`config.mk`:
```
export PLATFORM = asap7
export DESIGN_NAME = bundling_add_cut_seq
export DESIGN_NICKNAME = d
export VERILOG_FILES = /design/src/rtl/bundling_add_cut_seq.sv
export SDC_FILE = /design/constraint.sdc
export NUM_CORES = 1
export LEC_CHECK = 0
export BUFFER_PORTS_ARGS = -buffer_cell BUFx2_ASAP7_75t_R
export CORE_MARGIN = 2
export CORE_UTILIZATION = 40
export CORNER = TC
export DETAILED_ROUTE_END_ITERATION = 8
export GPL_TIMING_DRIVEN = 0
export PLACE_DENSITY = 0.61
export SYNTH_ARGS = -nofsm -noshare
export SYNTH_HDL_FRONTEND = slang
export SYNTH_SLANG_ARGS = --single-unit
```
`constraint.sdc`:
```
# times in ps, capacitances in fF
create_clock -name clk -period 590 [get_ports clk]
set_clock_uncertainty 15 [all_clocks]
set_input_delay 118 -clock clk [delete_from_list [all_inputs] [get_ports clk]]
set_output_delay 118 -clock clk [all_outputs]
set_load 0.5 [all_outputs]
```
`src/rtl/bundling_add_cut_seq.sv`:
```
// ---------------------------------------------------------------------------
// bundling_add_cut_seq
//
// Sequential element-wise adder for hypervector bundling. It reads A[i] and
// B[i] over a single-port memory interface, then writes
// C[i] = f(A[i] + B[i]) for i = 0..D-1. f is latched per run and is a bipolar
// cut, a saturation to the element range, or a sign.
//
// Ports
//   clk, reset        clock, asynchronous active-high reset
//   valid / ready     start handshake (accepted on valid & ready)
//   mode              0 cut, 1 saturate, 2 sign, 3 same as 0
//   addr_a/b/c        base word addresses of A, B and C
//   raddress/data_rd  read port; element in data_rd[DATA_WIDTH-1:0]
//   we_n/waddress     active-low write strobe and write address
//   data_wr           result, sign-extended to 32 bits
//   done              one-cycle pulse after the last element is written
//
// state   | meaning
// --------+--------------------------------------------------------------
// IDLE    | ready high, waiting for valid
// WAIT_A  | raddress holds A[i] address for RD_LATENCY cycles
// WAIT_B  | raddress holds B[i] address for RD_LATENCY cycles
// WRITE   | we_n low for one cycle with C[i] address and data
// ---------------------------------------------------------------------------
module bundling_add_cut_seq #(
    parameter int HYPERVECTOR_DIMENSIONS = 1000,
    parameter int DATA_WIDTH             = 8,
    parameter int RD_LATENCY             = 1,
    parameter int CUT_NEG                = -1,
    parameter int CUT_POS                = 1
) (
    input  logic        clk,
    input  logic        reset,
    input  logic        valid,
    output logic        ready,
    input  logic [1:0]  mode,
    input  logic [20:0] addr_a,
    input  logic [20:0] addr_b,
    input  logic [20:0] addr_c,
    output logic        we_n,
    output logic [20:0] waddress,
    output logic [31:0] data_wr,
    output logic [20:0] raddress,
    input  logic [31:0] data_rd,
    output logic        done
);

    localparam int AW    = 21;
    localparam int IDX_W = (HYPERVECTOR_DIMENSIONS > 1) ? $clog2(HYPERVECTOR_DIMENSIONS) : 1;
    localparam int LAT_W = (RD_LATENCY > 1) ? $clog2(RD_LATENCY) : 1;

    localparam logic [IDX_W-1:0] LAST_IDX = IDX_W'(HYPERVECTOR_DIMENSIONS - 1);
    // Latency timer counts down from L-1; the transition happens on terminal count.
    localparam logic [LAT_W-1:0] LAT_LOAD = LAT_W'(RD_LATENCY - 1);
    localparam int SAT_HI = (1 << (DATA_WIDTH - 1)) - 1;
    localparam int SAT_LO = -(1 << (DATA_WIDTH - 1));

    typedef enum logic [1:0] {
        S_IDLE,
        S_WAIT_A,
        S_WAIT_B,
        S_WRITE
    } state_t;

    state_t                state_q, state_d;
    logic [IDX_W-1:0]      idx_q, idx_d;
    logic [LAT_W-1:0]      lat_q, lat_d;
    logic [1:0]            mode_q, mode_d;
    logic [AW-1:0]         base_a_q, base_a_d;
    logic [AW-1:0]         base_b_q, base_b_d;
    logic [AW-1:0]         base_c_q, base_c_d;
    logic [DATA_WIDTH-1:0] op_a_q, op_a_d;
    logic                  ready_q, ready_d;
    logic                  we_n_q, we_n_d;
    logic                  done_q, done_d;
    logic [AW-1:0]         waddr_q, waddr_d;
    logic [AW-1:0]         raddr_q, raddr_d;
    logic [31:0]           data_wr_q, data_wr_d;

    logic [AW-1:0]         idx_ext;
    logic signed [31:0]    op_a_ext;
    logic signed [31:0]    op_b_ext;
    logic signed [31:0]    sum;
    logic signed [31:0]    result;
    logic                  unused_rd_hi;

    assign idx_ext      = AW'(idx_q);
    assign op_a_ext     = {{(32-DATA_WIDTH){op_a_q[DATA_WIDTH-1]}}, op_a_q};
    assign op_b_ext     = {{(32-DATA_WIDTH){data_rd[DATA_WIDTH-1]}}, data_rd[DATA_WIDTH-1:0]};
    // Both operands fit in W bits, so the W+1-bit sum is exact in 32 bits.
    assign sum          = op_a_ext + op_b_ext;
    assign unused_rd_hi = ^data_rd[31:DATA_WIDTH];

    // Result stays within the W-bit range, so the 32-bit value is already
    // the sign extension of the W-bit result.
    always_comb begin
        result = sum;
        case (mode_q)
            2'd1: begin
                if (sum > SAT_HI)      result = SAT_HI;
                else if (sum < SAT_LO) result = SAT_LO;
            end
            2'd2: result = (sum < 0) ? -1 : 1;
            default: begin
                if (sum > CUT_POS)      result = CUT_POS;
                else if (sum < CUT_NEG) result = CUT_NEG;
            end
        endcase
    end

    always_comb begin
        state_d   = state_q;
        idx_d     = idx_q;
        lat_d     = lat_q;
        mode_d    = mode_q;
        base_a_d  = base_a_q;
        base_b_d  = base_b_q;
        base_c_d  = base_c_q;
        op_a_d    = op_a_q;
        ready_d   = ready_q;
        we_n_d    = we_n_q;
        done_d    = 1'b0;
        waddr_d   = waddr_q;
        raddr_d   = raddr_q;
        data_wr_d = data_wr_q;

        case (state_q)
            S_IDLE: begin
                if (valid) begin
                    mode_d   = mode;
                    base_a_d = addr_a;
                    base_b_d = addr_b;
                    base_c_d = addr_c;
                    idx_d    = '0;
                    raddr_d  = addr_a;
                    lat_d    = LAT_LOAD;
                    ready_d  = 1'b0;
                    state_d  = S_WAIT_A;
                end
            end
            S_WAIT_A: begin
                if (lat_q == '0) begin
                    op_a_d  = data_rd[DATA_WIDTH-1:0];
                    raddr_d = base_b_q + idx_ext;
                    lat_d   = LAT_LOAD;
                    state_d = S_WAIT_B;
                end else begin
                    lat_d = lat_q - LAT_W'(1);
                end
            end
            S_WAIT_B: begin
                if (lat_q == '0) begin
                    we_n_d    = 1'b0;
                    waddr_d   = base_c_q + idx_ext;
                    data_wr_d = result;
                    state_d   = S_WRITE;
                end else begin
                    lat_d = lat_q - LAT_W'(1);
                end
            end
            S_WRITE: begin
                we_n_d = 1'b1;
                if (idx_q != LAST_IDX) begin
                    idx_d   = idx_q + IDX_W'(1);
                    raddr_d = base_a_q + idx_ext + AW'(1);
                    lat_d   = LAT_LOAD;
                    state_d = S_WAIT_A;
                end else begin
                    done_d  = 1'b1;
                    ready_d = 1'b1;
                    state_d = S_IDLE;
                end
            end
            default: state_d = S_IDLE;
        endcase
    end

    always_ff @(posedge clk or posedge reset) begin
        if (reset) begin
            state_q   <= S_IDLE;
            idx_q     <= '0;
            lat_q     <= '0;
            mode_q    <= '0;
            base_a_q  <= '0;
            base_b_q  <= '0;
            base_c_q  <= '0;
            op_a_q    <= '0;
            ready_q   <= 1'b1;
            we_n_q    <= 1'b1;
            done_q    <= 1'b0;
            waddr_q   <= '0;
            raddr_q   <= '0;
            data_wr_q <= '0;
        end else begin
            state_q   <= state_d;
            idx_q     <= idx_d;
            lat_q     <= lat_d;
            mode_q    <= mode_d;
            base_a_q  <= base_a_d;
            base_b_q  <= base_b_d;
            base_c_q  <= base_c_d;
            op_a_q    <= op_a_d;
            ready_q   <= ready_d;
            we_n_q    <= we_n_d;
            done_q    <= done_d;
            waddr_q   <= waddr_d;
            raddr_q   <= raddr_d;
            data_wr_q <= data_wr_d;
        end
    end

    assign ready    = ready_q;
    assign we_n     = we_n_q;
    assign done     = done_q;
    assign waddress = waddr_q;
    assign raddress = raddr_q;
    assign data_wr  = data_wr_q;

endmodule

```
==> tab_implementation.tex, run 1 <==
\begin{tabular}{lr}
\hline
Metric & Value \\
\hline
\multicolumn{2}{l}{\textbf{Synth}} \\
\quad Number of distinct library cells after synthesis & 44 \\
\quad Yosys synthesis warning count & 1 \\
\quad Cell area after synthesis & 135 sq um \\
\quad Avg Cell Area, Syn & 0.140 sq um \\
\quad Combinational family with the most area after synthesis & compound AO/OA/AOI/OAI gates \\
\quad Yosys reg bits & 138 \\
\quad Gate count of the mapped netlist & 959 \\
\quad Post-synthesis adder-cell area fraction & 2.76\% \\
\quad Xor/xnor cell area share of the yosys netlist & 8.14\% \\
\quad Basic-gate share of the synthesized area counting and, or, nand and nor cells & 16.9\% \\
\quad Prevailing post-synth register cell & DFFASRHQNx1\_ASAP7\_75t\_R \\
\quad Fraction of registers with async set or reset after synthesis & 100\% \\
\quad Complex-gate fraction of the synthesized area & 25.5\% \\
\quad Part of the Yosys area used for sequential elements & 38.8\% \\
\multicolumn{2}{l}{\textbf{Route}} \\
\quad Via density & 7.27 \\
\quad Post-Route WL & 3.52 mm \\
\quad Number of design-rule violations left by the first detailed-router iteration & 259 \\
\quad Drt wl/cell & 2.49 um \\
\quad Number of nets with antenna violations after routing & 0 \\
\quad Total via count in the routed design & 10.3k \\
\quad Number of iterations in the first detailed-routing pass & 5 \\
\quad DRC errors left & 0 \\
\multicolumn{2}{l}{\textbf{Global routing}} \\
\quad Global-route total usage across every layer & 8.35\% \\
\quad Number of global-route vias before repair & 9,100 \\
\quad Pin count of the biggest net entering global routing & 44 \\
\quad Overflow left after global routing & 0 \\
\quad Wire length of the first global-routing pass & 5.27 mm \\
\multicolumn{2}{l}{\textbf{Clocking}} \\
\quad Clock buffer depth & 2 \\
\quad Worst-Skew Late Latency & 87 ps \\
\quad CTS Root Buffer Type & BUFx4\_ASAP7\_75t\_R \\
\quad Hold bufs inserted after CTS & 0 \\
\quad Clock tree from TritonCTS & done \\
\quad Number of clock sinks & 138 \\
\quad Count of H-tree levels built during CTS & 4 \\
\quad Cts bufs inserted & 17 \\
\quad Count of instances resized after the clock tree is built & 0 \\
\quad Clock transition time at the flip-flop clock pins of the worst setup and hold paths & 16 ps \\
\quad Number of setup buffers added after CTS & 0 \\
\multicolumn{2}{l}{\textbf{Timing}} \\
\quad Worst Slack Setup Final & 79.8 ps \\
\quad Number of hold violations in the final report & 0 \\
\quad Period Utilization, post-route & 86.5\% \\
\quad Fin Hold WS & 28.5 ps \\
\quad Transition time at the pin with the least slew margin & 149 ps \\
\quad Setup repair after global routing missed its margin & no \\
\quad Min cycle time layout & 510 ps \\
\quad Slew margin rel. & 53.6\% \\
\quad Maximum clock frequency & 1960 MHz \\
\quad Endpoints failing setup & 0 \\
\quad Setup TNS after final layout & 0 ps \\
\quad Max-slew violations & 0 \\
\multicolumn{2}{l}{\textbf{Layout}} \\
\quad Number of diodes added for antenna fixing & 0 \\
\quad Finished layout cell area & 162 sq um \\
\quad Share of the core filled with cells in the final layout & 49.1\% \\
\quad Layout area overhead & 20.4\% \\
\quad Share of post-route cells with drive strength above 1 & 45.4\% \\
\quad Number of nets in the layout & 1,376 \\
\multicolumn{2}{l}{\textbf{Outcome}} \\
\quad Run status & complete, no violations \\
\multicolumn{2}{l}{\textbf{Placed design}} \\
\quad Post-DP HPWL & 2.78 mm \\
\quad Placement Cell Area & 157 sq um \\
\quad Number of I/O port buffers & 152 \\
\quad Last weighted congestion value of the routability-driven placer & 0.587 \\
\quad Pre-CTS worst setup slack & 19.0 ps \\
\multicolumn{2}{l}{\textbf{Pwr}} \\
\quad Sequential share of power & 28.0\% \\
\quad Part of the power in the clock network & 12.5\% \\
\quad Peak supply drop & 3.31 mV \\
\quad Switching power of the nets & 820 uW \\
\quad Power per cell area & 13,200 nW/um\^{}2 \\
\quad Sw frac & 38.2\% \\
\quad Internal power contribution & 1330 uW \\
\quad Static leakage & 0.116 uW \\
\quad Part of the power in combinational logic & 59.5\% \\
\multicolumn{2}{l}{\textbf{Critical path}} \\
\quad Sort of element at the end of the critical path & flip-flop \\
\quad Critical path arrival & 561 ps \\
\quad Maximum fanout along the worst path & 6 \\
\quad Type of origin of the critical path & flip-flop \\
\quad Crit path kind & reg -> reg \\
\quad Worst endpoint required time & 640 ps \\
\multicolumn{2}{l}{\textbf{Floorplan}} \\
\quad Site row count & 67 \\
\quad Die X-Extent & 22.3 um \\
\quad Starting utilization of the core area & 40.8\% \\
\quad DIE AREA & 499 sq um \\
\quad Die H & 22.3 um \\
\quad Number of ports placed on the die boundary & 177 \\
\quad Floorplan Core Area & 330 sq um \\
\multicolumn{2}{l}{\textbf{Flow run}} \\
\quad Number of maximum-capacitance constraint violations & 0 \\
\multicolumn{2}{l}{\textbf{Worst hold path}} \\
\quad Path type of the worst min-delay path & in -> async \\
\hline
\end{tabular}
[power by group through the flow]
stage / Combinational (uW) / Clock (uW) / Sequential, uW
after global routing: 1340 / 279 / 610
after global placement: 1270 / 0 / 607
after CTS: 1280 / 271 / 600
after floorplan: 1050 / 0 / 588
after detailed placement: 1280 / 0 / 606
final: 1280 / 267 / 601
[per-layer routing]
layer | vias up | routed length (um) | GRT usage, %
M1 | 3764 | - | -
M2 | 5805 | 1390 | 19.2
M3 | 598 | 1680 | 16.4
M4 | 121 | 342 | 3.02
M5 | 0 | 117 | 2.09
M6 | 0 | 0 | 0
M7 | - | 0 | 0
[cells in the final DEF, fill, tap and decap left out, types with 15 or more instances in the layout]
cell                     count
BUFx2_ASAP7_75t_R          223
DFFASRHQNx1_ASAP7_75t_R    138
TIEHIx1_ASAP7_75t_R        138
OA21x2_ASAP7_75t_R         109
INVx1_ASAP7_75t_R          103
AO21x1_ASAP7_75t_R          70
NAND2x1_ASAP7_75t_R         63
AND2x2_ASAP7_75t_R          49
OR3x1_ASAP7_75t_R           45
XNOR2x2_ASAP7_75t_R         43
OR2x2_ASAP7_75t_R           29
XOR2x2_ASAP7_75t_R          21
MAJx2_ASAP7_75t_R           19
OAI21x1_ASAP7_75t_R         17
BUFx10_ASAP7_75t_R          17
OA211x2_ASAP7_75t_R         15
AO221x1_ASAP7_75t_R         15
[path summary, 6_finish.rpt]
check,start,endpoint,slack (ps),cells after the start
max in group asynchronous,reset,raddress[12],396,4
max,op_a_q[2],data_wr[0],80,14
min in group clk,addr_c[12],base_c_q[12],37,2
min,reset,waddress[2],29,2
min reg2reg,data_wr[3],data_wr[3],42,1
max reg2reg,op_a_q[2],data_wr[0],80,14
[flip-flops by register name, indices dropped and copies added (netlist names)]
register	flops
idx_q	10
base_b_q	21
base_c_q	21
raddress	21
we_n	1
op_a_q	8
waddress	21
state_q	2
done	1
mode_q	2
data_wr	8
base_a_q	21
ready	1
[Yosys cell counts (19+ instances only)]
cell type	count	area (sq um)
NAND2x1_ASAP7_75t_R	63	5.51
AO21x1_ASAP7_75t_R	70	6.12
XOR2x2_ASAP7_75t_R	21	3.37
BUFx2_ASAP7_75t_R	70	5.10
MAJx2_ASAP7_75t_R	19	2.49
OA21x2_ASAP7_75t_R	109	11.1
DFFASRHQNx1_ASAP7_75t_R	138	52.3
AND2x2_ASAP7_75t_R	49	4.29
OR2x2_ASAP7_75t_R	29	2.54
INVx1_ASAP7_75t_R	104	4.55
OR3x1_ASAP7_75t_R	45	3.94
XNOR2x2_ASAP7_75t_R	43	6.90
[critical path, cell delays in order (launching register included)]
cell and delay, ps:
DFFASRHQNx1_ASAP7_75t_R 62, INVx1_ASAP7_75t_R 26, AO221x1_ASAP7_75t_R 35, AO32x1_ASAP7_75t_R 30, OA211x2_ASAP7_75t_R 39, MAJx2_ASAP7_75t_R 29
AO21x1_ASAP7_75t_R 25, OAI21x1_ASAP7_75t_R 12, FAx1_ASAP7_75t_R 86, INVx1_ASAP7_75t_R 16, OA211x2_ASAP7_75t_R 40, AND4x1_ASAP7_75t_R 19
AND3x1_ASAP7_75t_R 14, AO32x1_ASAP7_75t_R 29, AOI22x1_ASAP7_75t_R 15
[cells by family after synthesis]
kind of cell,count (synthesis)
AOI/OAI and AO/OA,294
xor gates and xnor gates,68
adders and majority gates,25
buffers and inverters,182
DFF,138
other,1
and+or+nand+nor,251
[layout make-up]
cell class	instances	area (sq um)
inverters	104	4.59
flip-flops and latches	138	52.3
well taps	134	3.91
multi-input cells	638	71.7
clock inverters	11	1.28
plain buffers	78	6.04
repair buffers	155	12.4
tie cells	138	6.04
clock buffers	20	3.82
fillers	1776	168
[per-stage QoR]
stage,total power [uW],std cells
6_report,2150,1416
3_3_place_gp,1880,1382
2_1_floorplan,1640,1096
4_1_cts,2150,1416
5_1_grt,2230,1416
3_5_place_dp,1890,1385
No activity file was read; power rests on OpenSTA's default activity.
==> run 2, diff against run 1 <==
ABC_AREA = 1   (was default)
==> run 2 against run 1 <==
Sequential share of layout area down 1.6 points. Worst setup slack better by 44 ps. Flip-flop and latch count unchanged. Register-to-register slack better by 44 ps. Final cell count up 12%. Highest routed layer unchanged.
==> tab_implementation.tex, run 2 <==
\begin{tabular}{lr}
\hline
Metric & Value \\
\hline
\multicolumn{2}{l}{\textbf{Synth}} \\
\quad Gate count of the mapped netlist & 1,121 (+17\%) \\
\quad Yosys reg bits & 138 (unchanged) \\
\quad Share of Yosys cell area claimed by the top area cell type & 36.6\% (-2.3 points) \\
\quad Part of the Yosys area used for sequential elements & 36.6\% (-2.3 points) \\
\quad Prevailing post-synth register cell & DFFASRHQNx1\_ASAP7\_75t\_R \\
\quad Cell taking the most area after synthesis & DFFASRHQNx1\_ASAP7\_75t\_R \\
\quad Yosys synthesis warning count & 1 (unchanged) \\
\quad Avg Cell Area, Syn & 0.128 sq um (-9.1\%) \\
\quad Cell area after synthesis & 143 sq um (+6.2\%) \\
\quad Number of distinct library cells after synthesis & 42 (-4.5\%) \\
\quad Fraction of registers with async set or reset after synthesis & 100\% (unchanged) \\
\quad Top cells by area, synth & DFFASRHQNx1\_ASAP7\_75t\_R, NOR2x1\_ASAP7\_75t\_R, AO21x1\_ASAP7\_75t\_R \\
\quad Most used standard cells in the synthesized netlist & NOR2x1\_ASAP7\_75t\_R, INVx1\_ASAP7\_75t\_R, AO21x1\_ASAP7\_75t\_R \\
\quad Cell with the most instances after synthesis & NOR2x1\_ASAP7\_75t\_R \\
\multicolumn{2}{l}{\textbf{Critical path}} \\
\quad Worst endpoint required time & 640 ps (about the same) \\
\quad Origin of the critical flop-to-flop path & op\_a\_q[2] \\
\quad Reg2Reg Capture Point & data\_wr[0] \\
\quad R2R setup slack & 124 ps (+44 ps) \\
\quad Maximum fanout along the worst path & 5 (-1) \\
\quad Type of origin of the critical path & flip-flop \\
\quad Critical path arrival & 516 ps (-44 ps) \\
\quad Sort of element at the end of the critical path & flip-flop \\
\quad Crit path kind & reg -> reg \\
\quad Number of cells traversed by the worst register-to-register path & 14 (unchanged) \\
\multicolumn{2}{l}{\textbf{Clocking}} \\
\quad Clock buffer depth & 2 (unchanged) \\
\quad Clock tree from TritonCTS & done \\
\quad Number of clock sinks & 138 (unchanged) \\
\quad Count of H-tree levels built during CTS & 4 (unchanged) \\
\quad CTS Root Buffer Type & BUFx4\_ASAP7\_75t\_R \\
\quad Number of setup buffers added after CTS & 0 (unchanged) \\
\quad Clock transition time at the flip-flop clock pins of the worst setup and hold paths & 18 ps (about the same) \\
\quad Cts bufs inserted & 17 (unchanged) \\
\quad Worst-Skew Late Latency & 88 ps (about the same) \\
\quad Count of instances resized after the clock tree is built & 0 (unchanged) \\
\quad Hold bufs inserted after CTS & 0 (unchanged) \\
\multicolumn{2}{l}{\textbf{Layout}} \\
\quad Share of the core filled with cells in the final layout & 48.6\% (-0.51 points) \\
\quad Final standard cell count with taps included and fillers excluded & 1,582 (+12\%) \\
\quad Number of nets in the layout & 1,537 (+12\%) \\
\quad Number of diodes added for antenna fixing & 0 (unchanged) \\
\quad Commonest non-fill, non-tap cell in the layout & BUFx2\_ASAP7\_75t\_R \\
\quad Layout area overhead & 19.2\% \\
\quad Share of post-route cells with drive strength above 1 & 27.7\% (-18 points) \\
\quad Commonest non-fill, non-tap cells in the layout & BUFx2\_ASAP7\_75t\_R, NOR2x1\_ASAP7\_75t\_R, INVx1\_ASAP7\_75t\_R, AO21x1\_ASAP7\_75t\_R \\
\multicolumn{2}{l}{\textbf{Pwr}} \\
\quad Part of the power in the clock network & 13.8\% (+1.3 points) \\
\quad Sw frac & 43.4\% (+5.2 points) \\
\quad Part of the power in combinational logic & 56.4\% (-3.1 points) \\
\quad Static leakage & 0.118 uW (+1.8\%) \\
\quad Peak supply drop & 3.01 mV (-9.0\%) \\
\quad Power per cell area & 11,700 nW/um\^{}2 (-12\%) \\
\quad Switching power of the nets & 864 uW (+5.3\%) \\
\quad Post-route total power & 1990 uW (-7.4\%) \\
\quad Sequential share of power & 29.7\% (+1.7 points) \\
\quad Internal power contribution & 1120 uW (-15\%) \\
\multicolumn{2}{l}{\textbf{Worst hold path}} \\
\quad Path type of the worst min-delay path & in -> async \\
\multicolumn{2}{l}{\textbf{Global routing}} \\
\quad Global-route total usage across every layer & 8.07\% (-0.29 points) \\
\quad Wire length of the first global-routing pass & 5.36 mm (+1.7\%) \\
\quad Number of global-route vias before repair & 9,475 (+4.1\%) \\
\quad Overflow left after global routing & 0 (unchanged) \\
\quad Pin count of the biggest net entering global routing & 54 (+23\%) \\
\multicolumn{2}{l}{\textbf{Floorplan}} \\
\quad DIE AREA & 525 sq um (+5.1\%) \\
\quad Starting utilization of the core area & 40.7\% (-0.043 points) \\
\quad Die X-Extent & 22.9 um (+2.5\%) \\
\quad Die H & 22.9 um (+2.5\%) \\
\quad Number of ports placed on the die boundary & 177 (unchanged) \\
\quad Floorplan Core Area & 351 sq um (+6.3\%) \\
\quad Site row count & 69 (+3.0\%) \\
\multicolumn{2}{l}{\textbf{Placed design}} \\
\quad Post-DP HPWL & 2.85 mm (+2.3\%) \\
\quad Cell total after placement & 1,550 (+12\%) \\
\quad Number of I/O port buffers & 152 (unchanged) \\
\quad Last weighted congestion value of the routability-driven placer & 0.589 (+0.46\%) \\
\multicolumn{2}{l}{\textbf{Route}} \\
\quad Drt wl/cell & 2.22 um (-11\%) \\
\quad Number of nets with antenna violations after routing & 0 (unchanged) \\
\quad Number of iterations in the first detailed-routing pass & 4 (-1) \\
\quad Post-Route WL & 3.51 mm (-0.43\%) \\
\quad Via density & 6.58 (-9.4\%) \\
\quad Total via count in the routed design & 10.4k (+1.2\%) \\
\quad DRC errors left & 0 (unchanged) \\
\quad Number of design-rule violations left by the first detailed-router iteration & 217 (-16\%) \\
\multicolumn{2}{l}{\textbf{Timing}} \\
\quad Period Utilization, post-route & 79.0\% (-7.5 points) \\
\quad Max-slew violations & 0 (unchanged) \\
\quad Fin Hold WS & 31.8 ps (+3.27 ps) \\
\quad Endpoints failing setup & 0 (unchanged) \\
\quad Number of hold violations in the final report & 0 (unchanged) \\
\quad Min cycle time layout & 466 ps (-44.1 ps) \\
\quad Slew margin rel. & 53.5\% (-0.054 points) \\
\quad Maximum clock frequency & 2150 MHz (+9.5\%) \\
\quad Setup repair after global routing missed its margin & no \\
\quad Setup TNS after final layout & 0 ps (unchanged) \\
\quad Transition time at the pin with the least slew margin & 149 ps (+0.171 ps) \\
\multicolumn{2}{l}{\textbf{Outcome}} \\
\quad Run status & complete, no violations \\
\multicolumn{2}{l}{\textbf{Flow run}} \\
\quad Number of maximum-capacitance constraint violations & 0 (unchanged) \\
\hline
\end{tabular}
run 2: changes by cell type after synthesis, sizes merged, moves of 13 or more:
cell,delta
OA21,-91
MAJ,-17
OAI21,+37
OR3,-36
XNOR2,-34
AOI21,+91
OA211,-13
NOR2,+160
OR2,-23
AO21,+73
AO221,-13
NAND2,+24
XOR2,+19
INV,+58
run 2: kinds of logic after synthesis:
group / after synthesis / share of synthesized area (%)
XOR/XNOR: 53 / 5.95
other: 1 / 0.0306
AO/OA/AOI/OAI: 331 / 24.4
buffers and inverters: 230 / 8.84
AND/OR/NAND/NOR: 360 / 23.2
adder cells (fa/ha/maj): 8 / 1.04
flip-flops: 138 / 36.6
run 2: power groups by stage:
stage / clock network (uW) / registers (uW) / logic [uW]
6_report: 275 / 591 / 1120
5_1_grt: 289 / 601 / 1190
4_1_cts: 280 / 592 / 1130
3_5_place_dp: 0 / 598 / 1130
3_3_place_gp: 0 / 598 / 1120
2_1_floorplan: 0 / 581 / 919
run 2: layout make-up:
class                           instances  area, sq um
Clock inverter                         13         1.76
Timing Repair Buffer                  154         12.0
Fill cell                            1989          181
Buffer                                 68         5.50
Multi-Input combinational cell        752         78.0
Clock buffer                           19         3.75
Tie cell                              138         6.04
Inverter                              162         7.19
Sequential cell                       138         52.3
Tap cell                              138         4.02
run 2: critical path, cell delays in order, from the launching register on:
cell	delay [ps]
DFFASRHQNx1_ASAP7_75t_R	70
INVx1_ASAP7_75t_R	15
NAND2x1_ASAP7_75t_R	18
OA21x2_ASAP7_75t_R	25
AOI21x1_ASAP7_75t_R	16
AOI21x1_ASAP7_75t_R	18
INVx1_ASAP7_75t_R	10
AO221x1_ASAP7_75t_R	32
OAI21x1_ASAP7_75t_R	11
FAx1_ASAP7_75t_R	75
OA21x2_ASAP7_75t_R	43
INVx1_ASAP7_75t_R	20
AO21x1_ASAP7_75t_R	26
OA211x2_ASAP7_75t_R	36
AOI21x1_ASAP7_75t_R	12
run 2: metrics by stage:
stage / area [sq um] / setup WS, ps
after global routing: 171 / 103
final: 171 / 124
after detailed placement: 165 / 62.1
after CTS: 171 / 122
after floorplan: 149 / 111
after global placement: 164 / 64.4
run 2: how the worst max path moves through the flow:
stage,start,to,cells past startpoint
CTS,op_a_q[2],data_wr[0],14
global placement,data_rd[4],data_wr[0],13
detailed placement,data_rd[4],data_wr[0],13
floorplan,data_rd[4],data_wr[0],12
finish,op_a_q[2],data_wr[0],14
global route,op_a_q[2],data_wr[0],14
run 2: per-layer routing:
metal	up-vias	wire length [um]	GRT usage (%)	part of all wire, %
M1	4019	-	-	-
M2	5774	1420	18.9	40
M3	496	1690	16.1	48
M4	123	267	2.08	7.6
M5	0	135	2.29	3.8
M6	0	0	0	0
M7	-	0	0	0
==> run 3, diff against run 2 <==
PLACE_DENSITY = 0.58   (was 0.61)
clock period = 470 ps   (was 590 ps; I/O delays follow)
==> run 3 against run 2 <==
Combinational power up 27%. Critical path type unchanged. Final cell count up 0.25%. Largest cell class unchanged. Fmax up 3.6%.
==> tab_implementation.tex, run 3 (synthesis results as in run 2) <==
\begin{tabular}{lr}
\hline
Metric & Value \\
\hline
\multicolumn{2}{l}{\textbf{Critical path}} \\
\quad Critical path arrival & 500 ps (-16 ps) \\
\quad Critical path's slowest cell & DFFASRHQNx1\_ASAP7\_75t\_R \\
\quad Worst endpoint required time & 520 ps (-120 ps) \\
\quad Worst-path cell chain & INVx1 -> NAND2x1 -> AO21x1 -> AOI21x1 -> AOI21x1 -> INVx1 -> AO221x1 -> OAI21x1 -> FAx1 -> AND2x2 -> INVx1 -> AO21x1 -> OA211x2 -> AOI21x1 \\
\quad Maximum fanout along the worst path & 4 (-1) \\
\quad Type of origin of the critical path & flip-flop \\
\quad Crit path kind & reg -> reg \\
\quad Sort of element at the end of the critical path & flip-flop \\
\quad Slowest stage delay, CP & 70 ps (-4 ps) \\
\multicolumn{2}{l}{\textbf{Layout}} \\
\quad Finished layout cell area & 171 sq um (+0.25\%) \\
\quad Number of diodes added for antenna fixing & 0 (unchanged) \\
\quad Share of the core filled with cells in the final layout & 48.7\% (+0.12 points) \\
\quad Final standard cell count with taps included and fillers excluded & 1,586 (+0.25\%) \\
\quad Multi-input gate area in the final layout & 78.0 sq um (unchanged) \\
\quad Layout area overhead & 19.5\% \\
\quad Commonest non-fill, non-tap cell in the layout & BUFx2\_ASAP7\_75t\_R \\
\quad Fill cell count & 2,028 (+2.0\%) \\
\quad Commonest non-fill, non-tap cells in the layout & BUFx2\_ASAP7\_75t\_R, NOR2x1\_ASAP7\_75t\_R, INVx1\_ASAP7\_75t\_R, AO21x1\_ASAP7\_75t\_R \\
\quad Share of post-route cells with drive strength above 1 & 27.9\% (+0.20 points) \\
\quad Number of nets in the layout & 1,541 (+0.26\%) \\
\quad Sequential standard cell area & 52.3 sq um (unchanged) \\
\multicolumn{2}{l}{\textbf{Clocking}} \\
\quad Clock tree from TritonCTS & done \\
\quad Count of H-tree levels built during CTS & 4 (unchanged) \\
\quad Number of clock sinks & 138 (unchanged) \\
\quad Count of instances resized after the clock tree is built & 0 (unchanged) \\
\quad CTS Root Buffer Type & BUFx4\_ASAP7\_75t\_R \\
\quad Cts bufs inserted & 17 (unchanged) \\
\quad Worst-Skew Late Latency & 88 ps (about the same) \\
\quad Clock transition time at the flip-flop clock pins of the worst setup and hold paths & 17 ps (about the same) \\
\quad Clock buffer depth & 2 (unchanged) \\
\multicolumn{2}{l}{\textbf{Floorplan}} \\
\quad DIE AREA & 525 sq um (unchanged) \\
\quad Die H & 22.9 um (unchanged) \\
\quad Site row count & 69 (unchanged) \\
\quad Floorplan Core Area & 351 sq um (unchanged) \\
\quad Number of ports placed on the die boundary & 177 (unchanged) \\
\quad Starting utilization of the core area & 40.7\% (unchanged) \\
\quad Die X-Extent & 22.9 um (unchanged) \\
\multicolumn{2}{l}{\textbf{Global routing}} \\
\quad Most Used Layer, Global Route & M2 \\
\quad Wire length of the first global-routing pass & 5.42 mm (+1.1\%) \\
\quad Overflow left after global routing & 0 (unchanged) \\
\quad Pin count of the biggest net entering global routing & 54 (unchanged) \\
\quad Number of global-route vias before repair & 9,553 (+0.82\%) \\
\quad Grt M2 use & 19.0\% (+0.15 points) \\
\quad Global-route track usage on M3 & 16.2\% (+0.13 points) \\
\quad Global-route total usage across every layer & 8.23\% (+0.16 points) \\
\quad Global Route M4 Usage & 2.67\% (+0.58 points) \\
\multicolumn{2}{l}{\textbf{Timing}} \\
\quad Number of hold violations in the final report & 0 (unchanged) \\
\quad Fin Hold WS & 10.6 ps (-21.2 ps) \\
\quad Maximum clock frequency & 2220 MHz (+3.6\%) \\
\quad Transition time at the pin with the least slew margin & 149 ps (+0.482 ps) \\
\quad Max-slew violations & 0 (unchanged) \\
\quad Min cycle time layout & 450 ps (-16.2 ps) \\
\quad Endpoints failing setup & 0 (unchanged) \\
\quad Period Utilization, post-route & 95.7\% (+17 points) \\
\quad Slew margin rel. & 53.4\% (-0.15 points) \\
\quad Setup repair after global routing missed its margin & no \\
\multicolumn{2}{l}{\textbf{Placed design}} \\
\quad Cell total after placement & 1,550 (unchanged) \\
\quad Last weighted congestion value of the routability-driven placer & 0.592 (+0.51\%) \\
\quad Placement Cell Area & 165 sq um (unchanged) \\
\quad Post-DP HPWL & 2.90 mm (+1.8\%) \\
\quad Number of I/O port buffers & 152 (unchanged) \\
\multicolumn{2}{l}{\textbf{Route}} \\
\quad DRC errors left & 0 (unchanged) \\
\quad Number of nets with antenna violations after routing & 0 (unchanged) \\
\quad Number of design-rule violations left by the first detailed-router iteration & 110 (-49\%) \\
\quad Post-Route WL & 3.58 mm (+2.2\%) \\
\quad Via density & 6.57 (-0.17\%) \\
\quad Drt wl/cell & 2.26 um (+1.9\%) \\
\quad Total via count in the routed design & 10.4k (+0.086\%) \\
\quad Number of iterations in the first detailed-routing pass & 4 (unchanged) \\
\multicolumn{2}{l}{\textbf{Flow run}} \\
\quad Number of maximum-capacitance constraint violations & 0 (unchanged) \\
\multicolumn{2}{l}{\textbf{Outcome}} \\
\quad Run status & complete, no violations \\
\multicolumn{2}{l}{\textbf{Pwr}} \\
\quad Power per cell area & 14,700 nW/um\^{}2 (+26\%) \\
\quad Static leakage & 0.119 uW (+0.52\%) \\
\quad Peak supply drop & 4.15 mV (+38\%) \\
\multicolumn{2}{l}{\textbf{Worst hold path}} \\
\quad Path type of the worst min-delay path & in -> reg \\
\hline
\end{tabular}
run 3: layer usage:
layer	vias up	part of all wire, %	wire, um
M7	-	0	0
M4	116	7.4	264
M1	4029	-	-
M5	0	3.7	131
M3	469	48	1720
M6	0	0	0
M2	5807	41	1470
run 3: cell type report:
type	instances	area share (%)
buffer	68	3.21
clock buffer	22	2.47
clock inverter	10	0.802
inverter	162	4.20
multi-input combinational	752	45.6
sequential	138	30.6
tap	138	2.35
tie	138	3.53
timing repair buffer	158	7.19
run 3: metrics by stage:
stage               power, uW  setup slack [ps]  TNS, ps
floorplan                1880              14.6        0
global placement         2160             -31.6    -70.1
detailed placement       2170             -34.0    -53.0
CTS                      2530              10.9        0
global route             2630              2.95        0
finish                   2510              20.1        0
run 3: final timing paths:
kind / start / to / slack (ps) / cells after the start
max in group asynchronous: reset / ready / 268 / 5
min in group asynchronous: reset / data_wr[3] / 21 / 3
hold reg to reg: waddress[5] / waddress[5] / 43 / 1
setup reg to reg: op_a_q[0] / data_wr[0] / 20 / 14
setup / recovery: op_a_q[0] / data_wr[0] / 20 / 14
hold / removal: addr_c[5] / base_c_q[5] / 11 / 2
run 3: timing repair:
action	in CTS	in global routing
endpoints found under the hold margin	0	2
setup buffers	1	2
hold buffers	0	1
pin swaps	1	2
setup endpoints to repair	1	1
run 3: power by group:
| group | switching, uW | total (uW) | internal (uW) |
|---|---|---|---|
| Sequential | 167 | 742 | 575 |
| Combinational | 757 | 1420 | 660 |
| Clock | 154 | 351 | 196 |
run 3: critical path: cells and delay by family (launching register included):
| kind | cells | cell delay [ps] |
|---|---|---|
| simple gates | 2 | 56 |
| flops | 1 | 70 |
| compound gates | 8 | 178 |
| buf+inv | 3 | 47 |
| fa+ha+maj | 1 | 61 |
